<file path="src/rtl/shift_reg_univ_if.sv">
// Bus bundle for shift_reg_univ.
// Carries the rot input only when SHIFTREG_ROTATE_EN is defined.
interface shift_reg_univ_if #(
  parameter int WIDTH = 8
) ();
  logic             Din;
  logic             shift_ena;
  logic             dir;
  logic             load;
  logic [WIDTH-1:0] Pin;
  logic             start;
`ifdef SHIFTREG_ROTATE_EN
  logic             rot;
`endif
  logic             Qout;
  logic [WIDTH-1:0] Pout;
  logic             busy;
  logic             done;

  modport master (
    output Din, shift_ena, dir, load, Pin, start,
`ifdef SHIFTREG_ROTATE_EN
    output rot,
`endif
    input  Qout, Pout, busy, done
  );

  modport slave (
    input  Din, shift_ena, dir, load, Pin, start,
`ifdef SHIFTREG_ROTATE_EN
    input  rot,
`endif
    output Qout, Pout, busy, done
  );
endinterface

</file>
<file path="src/rtl/shift_reg_univ.sv">
// Universal shift register: load, manual shift, autonomous burst.
// Optional rotate mode via SHIFTREG_ROTATE_EN.
module shift_reg_univ #(
  parameter int              WIDTH   = 8,
  parameter logic [WIDTH-1:0] RST_VAL = '0
) (
  input  logic           clk,
  input  logic           rst,
  shift_reg_univ_if.slave bus
);
  localparam int CNT_W = $clog2(WIDTH + 1);

  logic [WIDTH-1:0] q;
  logic [CNT_W-1:0] cnt;
  logic             busy_r;
  logic             done_r;
  logic             dir_l;
  logic             eff_dir;
  logic             exit_bit;
  logic             in_bit;
  logic [WIDTH-1:0] shifted;

  assign eff_dir  = busy_r ? dir_l : bus.dir;
  assign exit_bit = eff_dir ? q[0] : q[WIDTH-1];

`ifdef SHIFTREG_ROTATE_EN
  assign in_bit = bus.rot ? exit_bit : bus.Din;
`else
  assign in_bit = bus.Din;
`endif

  assign shifted = eff_dir ? {in_bit, q[WIDTH-1:1]}
                           : {q[WIDTH-2:0], in_bit};

  always_ff @(posedge clk) begin
    if (!rst) begin
      q      <= RST_VAL;
      cnt    <= '0;
      busy_r <= 1'b0;
      done_r <= 1'b0;
      dir_l  <= 1'b0;
    end else begin
      done_r <= 1'b0;
      if (busy_r) begin
        q   <= shifted;
        cnt <= cnt - CNT_W'(1);
        if (cnt == CNT_W'(1)) begin
          busy_r <= 1'b0;
          done_r <= 1'b1;
        end
      end else begin
        priority case (1'b1)
          bus.load: q <= bus.Pin;
          bus.start: begin
            dir_l  <= bus.dir;
            cnt    <= CNT_W'(WIDTH);
            busy_r <= 1'b1;
          end
          bus.shift_ena: q <= shifted;
          default: ;
        endcase
      end
    end
  end

  assign bus.Qout = exit_bit;
  assign bus.Pout = q;
  assign bus.busy = busy_r;
  assign bus.done = done_r;
endmodule
</file>
<file path="src/flat_wrapper.sv">
// flat-port wrapper written by rule: the top's interface ports become plain ports
module shift_reg_univ_flat 
#(
  parameter int              WIDTH   = 8,
  parameter logic [WIDTH-1:0] RST_VAL = '0
)
  (clk, rst, bus_Din, bus_shift_ena, bus_dir, bus_load, bus_Pin, bus_start, bus_Qout, bus_Pout, bus_busy, bus_done);
  shift_reg_univ_if #(.WIDTH(WIDTH)) bus_i ();
  input  logic clk;
  input  logic rst;
  input wire logic [$bits(bus_i.Din)-1:0] bus_Din;
  input wire logic [$bits(bus_i.shift_ena)-1:0] bus_shift_ena;
  input wire logic [$bits(bus_i.dir)-1:0] bus_dir;
  input wire logic [$bits(bus_i.load)-1:0] bus_load;
  input wire logic [$bits(bus_i.Pin)-1:0] bus_Pin;
  input wire logic [$bits(bus_i.start)-1:0] bus_start;
  output wire logic [$bits(bus_i.Qout)-1:0] bus_Qout;
  output wire logic [$bits(bus_i.Pout)-1:0] bus_Pout;
  output wire logic [$bits(bus_i.busy)-1:0] bus_busy;
  output wire logic [$bits(bus_i.done)-1:0] bus_done;
  assign bus_i.Din = bus_Din;
  assign bus_i.shift_ena = bus_shift_ena;
  assign bus_i.dir = bus_dir;
  assign bus_i.load = bus_load;
  assign bus_i.Pin = bus_Pin;
  assign bus_i.start = bus_start;
  assign bus_Qout = bus_i.Qout;
  assign bus_Pout = bus_i.Pout;
  assign bus_busy = bus_i.busy;
  assign bus_done = bus_i.done;
  shift_reg_univ #(.WIDTH(WIDTH), .RST_VAL(RST_VAL)) u_core (.clk(clk), .rst(rst), .bus(bus_i));
endmodule
</file>
<file path="config.mk">
export PLATFORM = ihp-sg13g2
export DESIGN_NAME = shift_reg_univ_flat
export DESIGN_NICKNAME = d
export VERILOG_FILES = /design/src/rtl/shift_reg_univ_if.sv /design/src/rtl/shift_reg_univ.sv /design/src/flat_wrapper.sv
export SDC_FILE = /design/constraint.sdc
export NUM_CORES = 1
export LEC_CHECK = 0
export ABC_AREA = 1
export BUFFER_PORTS_ARGS = -buffer_cell sg13g2_buf_2
export CORE_MARGIN = 20
export CORE_UTILIZATION = 29
export CTS_BUF_LIST = sg13g2_buf_16
export DETAILED_ROUTE_END_ITERATION = 8
export PLACE_DENSITY_LB_ADDON = 0.3
export SYNTH_ARGS = -nofsm -noshare
export SYNTH_HDL_FRONTEND = slang
export SYNTH_SLANG_ARGS = --single-unit
</file>
<file path="constraint.sdc">
create_clock -name clk -period 0.9 [get_ports clk]
set_input_delay 0.045 -clock clk [delete_from_list [all_inputs] [get_ports clk]]
set_output_delay 0.045 -clock clk [all_outputs]
set_load 0.01 [all_outputs]
</file>
==> results.md, run 1 <==
* Run status: completed
* Routed wl Metal4 at 28 um
* Routed length per instance at between 15 and 20 um
* Share of layout cells above drive strength 1 at 0.257
* Via Count at approximately 850
* Initial DRC count at 36
* Clock network fraction of total power at 0.452
* Maxcap violations at 0
* Post-route ant nets at 0
* Worst vdd ir at around 4.3 mV
* Grt ovf at 0
* Most frequent cells in the layout: buf_2 (27), a21oi_1 (20), nand3_1 (19)
* Sequential fraction of the synthesis area at 0.474
* Worst r2r dst: u_core.bus.Pout[4]$_SDFFE_PN0P_
* R2r startpoint: u_core.bus.busy$_SDFF_PN0_
* Rel. slew slack at 0.926
* Seq pwr share at 0.436
* Placed cell count at 160
* Crit path kind: reg -> out
* Gate power share at 0.113
* Synth Register Bits at 15
* Drt drc at 0
* Commonest non-fill, non-tap cell in the layout: buf_2
* Post-synthesis cell type count at 17
* Worst-Skew Late Latency at roughly 130 ps
* CTS root buf: buf_16
* Tapcell count at 0
* Die Span Y at 113 um
* DR WL Metal3 at 1.54 mm
* Final GP Congestion at 0.489
* Final hold vios at 0
* Metal2 wire length at 1.71 mm
* CTS tree: built
* Internal power at 1.90 mW
* Num rows at 18
* Area contributors post-synth: dfrbpq_1 (47%), a21oi_1 (12%), nand3_1 (11%), o21ai_1 (7.0%), nand2_1 (6.6%)
* Pleak at between 150 and 200 nW
* Switching power at 0.414 mW
* Cells on worst reg2reg path at 5
* Num Clock Sinks at 15
* Metal4 usage in global routing at 0
* Vias in the first global route at approximately 900
* Post-synth top area cell: dfrbpq_1
* Global routing Metal3 resource utilization at 0.0638
* CP Capture Type: output pin
* Gr busiest metal: Metal2
* Port bufs at 25
* Hold Path Origin: rst
* CTS H-Tree Depth at 2
* Slowest CP cell: dfrbpq_2
* Worst hold stages at 3
* Area share of the largest cell type after synthesis at 0.474
* Die ar. at between 0.01 and 0.015 mm2
* Dpl hpwl at between 2 and 3 mm
* Dpl ws at about 41 ps
* Post-route worst setup slack at around 59 ps
* Setup crit start kind: flop
* RSZ-0062 raised after global routing: yes
* Post-layout minimum cycle time at between 800 and 900 ps
* Layout area overhead at 41.8%
* R2R Setup Slk at 90 ps
* Slew @ Worst Pin at roughly 190 ps
* Syn_area_per_cell at 13.7 um2
* Post-DR vias/cell at ~5.1
* Layout Cells excl Fill at approximately 170
* Hold-fix buffers at CTS at 0
* Worst Hold Margin at 106 ps
* Final Max Slew Viols at 0
* Critical Path RT at 850 ps
* Gate Count Post-Synth at between 100 and 150
* CTS Buffer Depth at 2
* Largest net degree at the start of global routing at 9
* Max-fanout violation count at 0
* Fin nets at about 180
* Synthesized area at 0.00155 mm2
* Die width at approximately 110 um
* Sw Share at 0.179
* Worst path cell trace: inv_4, nand2_2, nand2_2, buf_8, o21ai_1, buf_2
* Hold Path End: u_core.cnt[3]$_SDFFE_PN0P_
* Worst hold path class: in -> reg
* Core Util, Final at 0.446
* CTS buffer count at 5
* Critical Path AT at around 800 ps
* I/O pins at 26
* First-pass GRT wire length at roughly 5.2 mm
* CP max FO at 7
* Largest stage delay, worst path at about 240 ps
* Most Frequent Cell on Critical Path: nand2_2
* Power Density at ~1100 mW/mm2
* Gr usage total at 0.0390
* Core area at ~0.005 mm2
* Clock transition at the registers of the reported paths at 20 ps
* Clock skew at about 0.56 ps
* Final wirelength at ~3.3 mm
* Grt Metal2 use at 0.0962
* Number of synthesis warnings at 1
* Fmax at between 1000 and 1500 MHz
* Setup violators final at 0
* Initial Utilization at 0.314
* Antenna violations before repair at 0
* # fillers at 326
* Final period util at 0.935
* First drt pass iteration count at 4
* Ant. Diodes at 0
-- per-stage QoR --
step / cell area (um2) / TNS, ps / power, mW
CTS: 2180 / 0 / 2.33
global route: 2200 / -6.72 / 2.41
finish: 2200 / 0 / 2.32
detailed placement: 1940 / 0 / 1.27
global placement: 1940 / 0 / 1.26
floorplan: 1650 / 0 / 1.16
-- power groups by stage --
| stage | sequential (mW) | clock (mW) | combinational, mW |
|---|---|---|---|
| 6_report | 1.01 | 1.05 | 0.261 |
| 4_1_cts | 1.01 | 1.06 | 0.255 |
| 5_1_grt | 1.02 | 1.09 | 0.299 |
| 3_3_place_gp | 1.01 | 0 | 0.253 |
| 3_5_place_dp | 1.01 | 0 | 0.255 |
| 2_1_floorplan | 1.02 | 0 | 0.143 |
-- cells by family after synthesis --
group,Yosys count,share of synthesized area
AND/OR/NAND/NOR,44,0.247
flip-flops,15,0.474
buffers and inverters,20,0.0773
other,1,0.00468
XOR/XNOR,1,0.00937
AO/OA/AOI/OAI,32,0.187
-- routing by layer --
metal / share of wire / vias up
Metal5: 0 / -
Metal4: 0.0086 / 0
Metal2: 0.52 / 365
Metal1: - / 485
Metal3: 0.47 / 4
-- area by class of cell --
cell class                 instances  area [um2]  area share
clock buffer                       5         227       0.103
multi-input combinational         77         688       0.313
sequential                        15         737       0.335
clock inverter                     1        5.44     0.00248
timing repair buffer              35         319       0.145
tie                               15         109      0.0495
inverter                          19         112      0.0512
-- cell usage after synthesis, drive strengths merged --
cell type and number:
a21oi 20, inv 19, nand3 19, nand2 18, dfrbpq 15, o21ai 12
nor2 4, buf 1, nand4 1, nor2b 1, nor3 1, tiehi 1
xnor2 1
-- worst max-delay path: cells and delay by family (launching register included) --
| family | cells | cell delay, ps |
|---|---|---|
| flip-flops | 1 | 240 |
| AO/OA/AOI/OAI | 1 | 90 |
| AND/OR/NAND/NOR | 2 | 100 |
| buffers and inverters | 3 | 240 |
-- registers in the layout (all words and copies together), names as in the netlist --
register         cells
u_core.dir_l         1
u_core.bus.done      1
u_core.bus.Pout      8
u_core.bus.busy      1
u_core.cnt           4
-- worst max-delay path by stage --
stage	slack, ps	end	cells after the start	startpoint
finish	60	bus_Qout	6	u_core.bus.busy$_SDFF_PN0_
floorplan	80	u_core.bus.Pout[0]$_SDFFE_PN0P_	6	u_core.bus.busy$_SDFF_PN0_
CTS	50	bus_Qout	7	u_core.bus.busy$_SDFF_PN0_
global placement	60	u_core.bus.Pout[4]$_SDFFE_PN0P_	7	u_core.bus.busy$_SDFF_PN0_
detailed placement	40	u_core.bus.Pout[3]$_SDFFE_PN0P_	5	u_core.bus.busy$_SDFF_PN0_
global route	-7	bus_Qout	6	u_core.bus.busy$_SDFF_PN0_
-- timing repair --
item | CTS | global route
pin swaps | 0 | 1
resized for setup | 1 | 1
setup endpoints to repair | 1 | 1
setup buffers | 0 | 1
Note: power is estimated with default switching activity, not from simulation.
==> inputs of run 2 (changes only) <==
--- a/config.mk
+++ b/config.mk
@@ -6,11 +6,13 @@
 export NUM_CORES = 1
 export LEC_CHECK = 0
 export ABC_AREA = 1
+export ABC_CLOCK_PERIOD_IN_PS = 900
 export BUFFER_PORTS_ARGS = -buffer_cell sg13g2_buf_2
 export CORE_MARGIN = 20
 export CORE_UTILIZATION = 29
 export CTS_BUF_LIST = sg13g2_buf_16
 export DETAILED_ROUTE_END_ITERATION = 8
+export MAX_ROUTING_LAYER = Metal4
 export PLACE_DENSITY_LB_ADDON = 0.3
 export SYNTH_ARGS = -nofsm -noshare
 export SYNTH_HDL_FRONTEND = slang
==> run 2 against run 1 <==
Die area stayed put. Global-route usage rose by 1.5 points. Cell count did not move. Sequential share of layout area unchanged. Clock power about the same. Worst setup slack better by 5.2 ps. Sequential power is essentially flat. Combinational power about the same. Hold slack about the same. Largest cell class unchanged. Largest power group unchanged.
==> results.md, run 2 (synthesized netlist as in run 1, its figures left out) <==
* Routed wl Metal4 at around 48 um
* CTS Buffer Depth at 2
* Die ar. at approximately 0.013 mm2
* Final Max Slew Viols at 0
* Clock transition at the registers of the reported paths at 20 ps
* Largest stage delay, worst path at 240 ps
* Port bufs at 25
* Hold Path End: u_core.cnt[3]$_SDFFE_PN0P_
* Max-fanout violation count at 0
* CP max FO at 7
* Final wirelength at about 3.3 mm
* DR WL Metal3 at 1.57 mm
* Initial DRC count at 28
* Power Density at 1050 mW/mm2
* Worst hold path class: in -> reg
* I/O pins at 26
* Ant. Diodes at 0
* Crit path kind: reg -> out
* Clock network fraction of total power at 0.451
* Layout Cells excl Fill at between 150 and 200
* Core area at 0.00493 mm2
* Worst hold stages at 3
* Sw Share at 0.177
* Die Span Y at about 110 um
* Final GP Congestion at approximately 0.6
* Metal2 wire length at ~1.7 mm
* Seq pwr share at 0.437
* Setup crit start kind: flop
* Post-layout minimum cycle time at between 800 and 900 ps
* Largest register FFs at 8
* RSZ-0062 raised after global routing: yes
* Internal power at between 1.5 and 2 mW
* Commonest non-fill, non-tap cell in the layout: buf_2
* Vias in the first global route at ~900
* Num Clock Sinks at 15
* Hold Path Origin: rst
* Routed length per instance at around 20 um
* Rel. slew slack at 0.927
* Final period util at 0.929
* CTS root buf: buf_16
* Cells on worst reg2reg path at 5
* Dpl hpwl at approximately 2.7 mm
* Drt drc at 0
* Worst Hold Margin at 105 ps
* Run status: completed
* Clock skew at 0.914 ps
* Worst-Skew Late Latency at ~130 ps
* Tapcell count at 0
* Buf/Inv on CP at 3
* Placed cell count at 160
* R2R Setup Slk at approximately 90 ps
* Post-route ant nets at 0
* Grt ovf at 0
* Largest net degree at the start of global routing at 9
* Worst vdd ir at between 4 and 5 mV
* CTS H-Tree Depth at 2
* Pleak at around 180 nW
* First drt pass iteration count at 4
* Share of layout cells above drive strength 1 at 0.257
* # fillers at about 330
* Initial Utilization at 0.314
* Crit path max-delay family: flip-flops
* Worst r2r dst: u_core.bus.Pout[4]$_SDFFE_PN0P_
* Fin nets at approximately 180
* Maxcap violations at 0
* Critical Path AT at between 700 and 800 ps
* Most Frequent Cell on Critical Path: nand2_2
* Seq. cell area at 737 um2
* Num rows at 18
* Layout area overhead at 41.8%
* Critical Path RT at 850 ps
* Antenna violations before repair at 0
* Die width at 113 um
* Most frequent cells in the layout: buf_2 (27), a21oi_1 (20), nand3_1 (19)
* Setup violators final at 0
* R2r startpoint: u_core.bus.busy$_SDFF_PN0_
* CTS buffer count at 5
* Worst path cell trace: inv_4, nand2_2, nand2_2, buf_8, o21ai_1, buf_2
* Gr usage total at 0.0541
* Fmax at roughly 1200 MHz
* Via Count at approximately 860
* First-pass GRT wire length at ~5.2 mm
* Slew @ Worst Pin at between 150 and 200 ps
* Footprint of the multi-input gates at just under 700 um2
* CP Capture Type: output pin
* CTS tree: built
* Post-DR vias/cell at between 5 and 6
* Gate power share at 0.113
* Final hold vios at 0
* Core Util, Final at 0.446
* Switching power at about 0.4 mW
* Slowest CP cell: dfrbpq_2
* Top Metal Used: Metal4
## run 2: cell counts in the layout (fill, tap and decap cells not counted)
Identical to the previous run, type by type.
## run 2: worst register-to-register path, stage by stage, from the launching register on
cell and delay [ps]:
dfrbpq_2 230, nor2_2 90, nand2_2 80, buf_1 130
o21ai_1 120, a21oi_1 50
## run 2: power by group through the flow
stage	sequential, mW	combinational [mW]	clock, mW
after global placement	1.01	0.253	0
after CTS	1.01	0.255	1.06
after detailed placement	1.01	0.255	0
after global routing	1.02	0.299	1.09
after floorplan	1.02	0.143	0
final	1.01	0.260	1.04
## run 2: how the worst max path moves through the flow
stage | start | end | cells past startpoint
after floorplan | u_core.bus.busy$_SDFF_PN0_ | u_core.bus.Pout[0]$_SDFFE_PN0P_ | 6
after global placement | u_core.bus.busy$_SDFF_PN0_ | u_core.bus.Pout[4]$_SDFFE_PN0P_ | 7
after detailed placement | u_core.bus.busy$_SDFF_PN0_ | u_core.bus.Pout[3]$_SDFFE_PN0P_ | 5
after CTS | u_core.bus.busy$_SDFF_PN0_ | bus_Qout | 7
after global routing | u_core.bus.busy$_SDFF_PN0_ | bus_Qout | 6
final | u_core.bus.busy$_SDFF_PN0_ | bus_Qout | 6
## run 2: timing repair
action                     4_1_cts  5_1_grt
setup endpoints to repair        1        1
setup buffers                    0        1
gates cloned                     0        0
pin swaps                        0        1
hold buffers                     0        0
resized for setup                1        1
## run 2: metal layers
metal / vias up / global-route usage
Metal1: 484 / -
Metal2: 367 / 0.0905
Metal3: 8 / 0.0673
Metal4: 0 / 0
Metal5: - / -
## run 2: final cells by class
| type | count | share of cell area |
|---|---|---|
| Multi-Input combinational cell | 77 | 0.313 |
| Clock buffer | 5 | 0.103 |
| Clock inverter | 1 | 0.00248 |
| Inverter | 19 | 0.0512 |
| Timing Repair Buffer | 35 | 0.145 |
| Sequential cell | 15 | 0.335 |
| Tie cell | 15 | 0.0495 |
## run 2: per-stage QoR
step	worst slack [ps]	power (mW)	cell area (um2)	TNS, ps
after floorplan	80.0	1.16	1650	0
after global placement	60.2	1.26	1940	0
after detailed placement	40.8	1.27	1940	0
after CTS	47.3	2.33	2180	0
after global routing	-5.86	2.40	2200	-5.86
final	64.1	2.31	2200	0
==> inputs of run 3 (changes only) <==
--- a/config.mk
+++ b/config.mk
@@ -14,6 +14,7 @@
 export DETAILED_ROUTE_END_ITERATION = 8
 export MAX_ROUTING_LAYER = Metal4
 export PLACE_DENSITY_LB_ADDON = 0.3
+export REMOVE_ABC_BUFFERS = 1
 export SYNTH_ARGS = -nofsm -noshare
 export SYNTH_HDL_FRONTEND = slang
 export SYNTH_SLANG_ARGS = --single-unit
==> run 3 against run 2 <==
Register-to-register slack worse by 50 ps. Maximum frequency is 2.6% lower. Worst setup slack worse by 23 ps. Clock power hardly changed. First-iteration DRC count is 100% higher. Critical path depth stayed put. Non-clock buffer count is 4 higher. Combinational power is 12% higher. Cell count is 2.4% higher. Global-route usage is 0.40 points higher.
==> results.md, run 3 (synthesized netlist as in run 1, its figures left out) <==
* Worst-Skew Late Latency at around 130 ps
* Setup TNS at 0 ps
* Port bufs at 25
* Commonest non-fill, non-tap cell in the layout: buf_2
* Crit path kind: reg -> out
* Largest stage delay, worst path at between 200 and 250 ps
* Drt drc at 0
* Post-DR vias/cell at between 5 and 6
* Via Count at 895
* Pleak at ~180 nW
* Worst vdd ir at about 5.4 mV
* Max-fanout violation count at 0
* Fin nets at between 150 and 200
* CTS Buffer Depth at 2
* Layout Cells excl Fill at 171
* Largest net degree at the start of global routing at 9
* Tapcell count at 0
* Core area at between 0.004 and 0.005 mm2
* Critical Path RT at about 850 ps
* Seq. cell area at 737 um2
* Setup crit start kind: flop
* Antenna violations before repair at 0
* CTS tree: built
* Placed Area at about 0.0019 mm2
* Ant. Diodes at 0
* # fillers at around 320
* CTS buffer count at 5
* Critical Path AT at around 800 ps
* Num Clock Sinks at 15
* Setup violators final at 0
* Final GP Congestion at between 0.6 and 0.7
* Worst setup path endpoint: bus_Qout
* CTS H-Tree Depth at 2
* Maxcap violations at 0
* Worst path cell trace: inv_4, nand2_2, nand2_2, buf_8, o21ai_1, buf_2
* R2r startpoint: u_core.bus.busy$_SDFF_PN0_
* Share of layout cells above drive strength 1 at 0.275
* Fmax at between 1000 and 1500 MHz
* Gr usage total at 0.0581
* Worst r2r dst: u_core.bus.Pout[5]$_SDFFE_PN0P_
* Clock skew at 1.50 ps
* Largest register FFs at 8
* Power Density at 1040 mW/mm2
* Clock transition at the registers of the reported paths at approximately 20 ps
* Slowest CP cell: dfrbpq_2
* Num rows at 18
* Rel. slew slack at 0.936
* Final Max Slew Viols at 0
* Layout area overhead at 47.2%
* Post-layout minimum cycle time at about 860 ps
* Crit path launch: u_core.bus.busy$_SDFF_PN0_
* CP max FO at 5
* Die Span Y at about 110 um
* Most Frequent Cell on Critical Path: nand2_2
* Footprint of the multi-input gates at roughly 700 um2
* Run status: completed
* Routed length per instance at between 20 and 25 um
* Post-route ant nets at 0
* RSZ-0062 raised after global routing: yes
* Final hold vios at 0
* Vias in the first global route at roughly 930
* First-pass GRT wire length at 5.57 mm
* Worst hold path class: in -> reg
* CP Capture Type: output pin
* Design Area, Final at ~0.0023 mm2
* Die ar. at about 0.013 mm2
* I/O pins at 26
* Final Total Pwr at 2.36 mW
* Grt ovf at 0
* Initial Utilization at 0.314
* Dpl hpwl at 2.85 mm
* Slew @ Worst Pin at around 160 ps
* Cells on worst reg2reg path at 6
* Final wirelength at roughly 3.6 mm
* Initial DRC count at 56
* First drt pass iteration count at 4
* Placed cell count at ~160
* Most frequent cells in the layout: buf_2 (28), a21oi_1 (20), nand3_1 (19)
* Final period util at 0.954
* R2R Setup Slk at between 40 and 50 ps
* CTS root buf: buf_16
* Hold-fix buffers at CTS at 0
* Die width at between 100 and 150 um
[run 3: cell types whose count changed in the layout (fill, tap and decap cells not counted)]
| cell | change |
|---|---|
| inv_4 | +1 |
| buf_8 | +3 |
| buf_2 | +1 |
| inv_2 | -1 |
[run 3: worst min-delay path by stage]
stage / startpoint / endpoint / slack [ps] / cells past startpoint
final: bus_Pin[7] / u_core.bus.Pout[7]$_SDFFE_PN0P_ / 120 / 3
after global placement: rst / u_core.bus.Pout[7]$_SDFFE_PN0P_ / 260 / 3
after CTS: bus_Pin[7] / u_core.bus.Pout[7]$_SDFFE_PN0P_ / 120 / 3
after global routing: bus_Pin[5] / u_core.bus.Pout[5]$_SDFFE_PN0P_ / 130 / 3
after detailed placement: bus_Pin[7] / u_core.bus.Pout[7]$_SDFFE_PN0P_ / 260 / 3
after floorplan: rst / u_core.bus.Pout[0]$_SDFFE_PN0P_ / 130 / 2
[run 3: final cells by class]
cell class              instances  share of cell area
tie cells                      15              0.0477
multi-input cells              77               0.302
repair buffers                 39               0.175
flip-flops and latches         15               0.323
clock inverters                 1             0.00239
clock buffers                   5              0.0994
inverters                      19              0.0509
[run 3: timing repair]
| action | in CTS | in global routing |
|---|---|---|
| gates cloned | 0 | 0 |
| endpoints found under the setup margin | 1 | 10 |
| gates resized for setup | 1 | 9 |
| setup buffers | 3 | 3 |
| pin swaps | 0 | 3 |
[run 3: metal layers]
layer	vias to the layer above	global-route usage	wire [um]
Metal5	-	-	0
Metal4	0	0	55
Metal3	17	0.0678	1610
Metal2	384	0.103	1920
Metal1	494	-	-
[run 3: metrics by stage]
stage               setup slack, ps   util  hold slack [ps]
floorplan                      80.4      -              132
global placement               45.2  0.392              259
detailed placement            -4.07  0.392              265
CTS                            20.0  0.444              121
global route                  -13.7  0.462              128
finish                         41.5  0.462              123
[run 3: power breakdown]
group	switching, mW	internal, mW
sequential	0.0293	0.979
clock	0.252	0.810
combinational	0.158	0.134
total	0.439	1.92
[run 3: critical path: cells and delay by family (launching register included)]
family / cells / cell delay [ps]
buffers and inverters: 3 / 240
and+or+nand+nor: 2 / 110
DFF: 1 / 220
AOI/OAI and AO/OA: 1 / 100
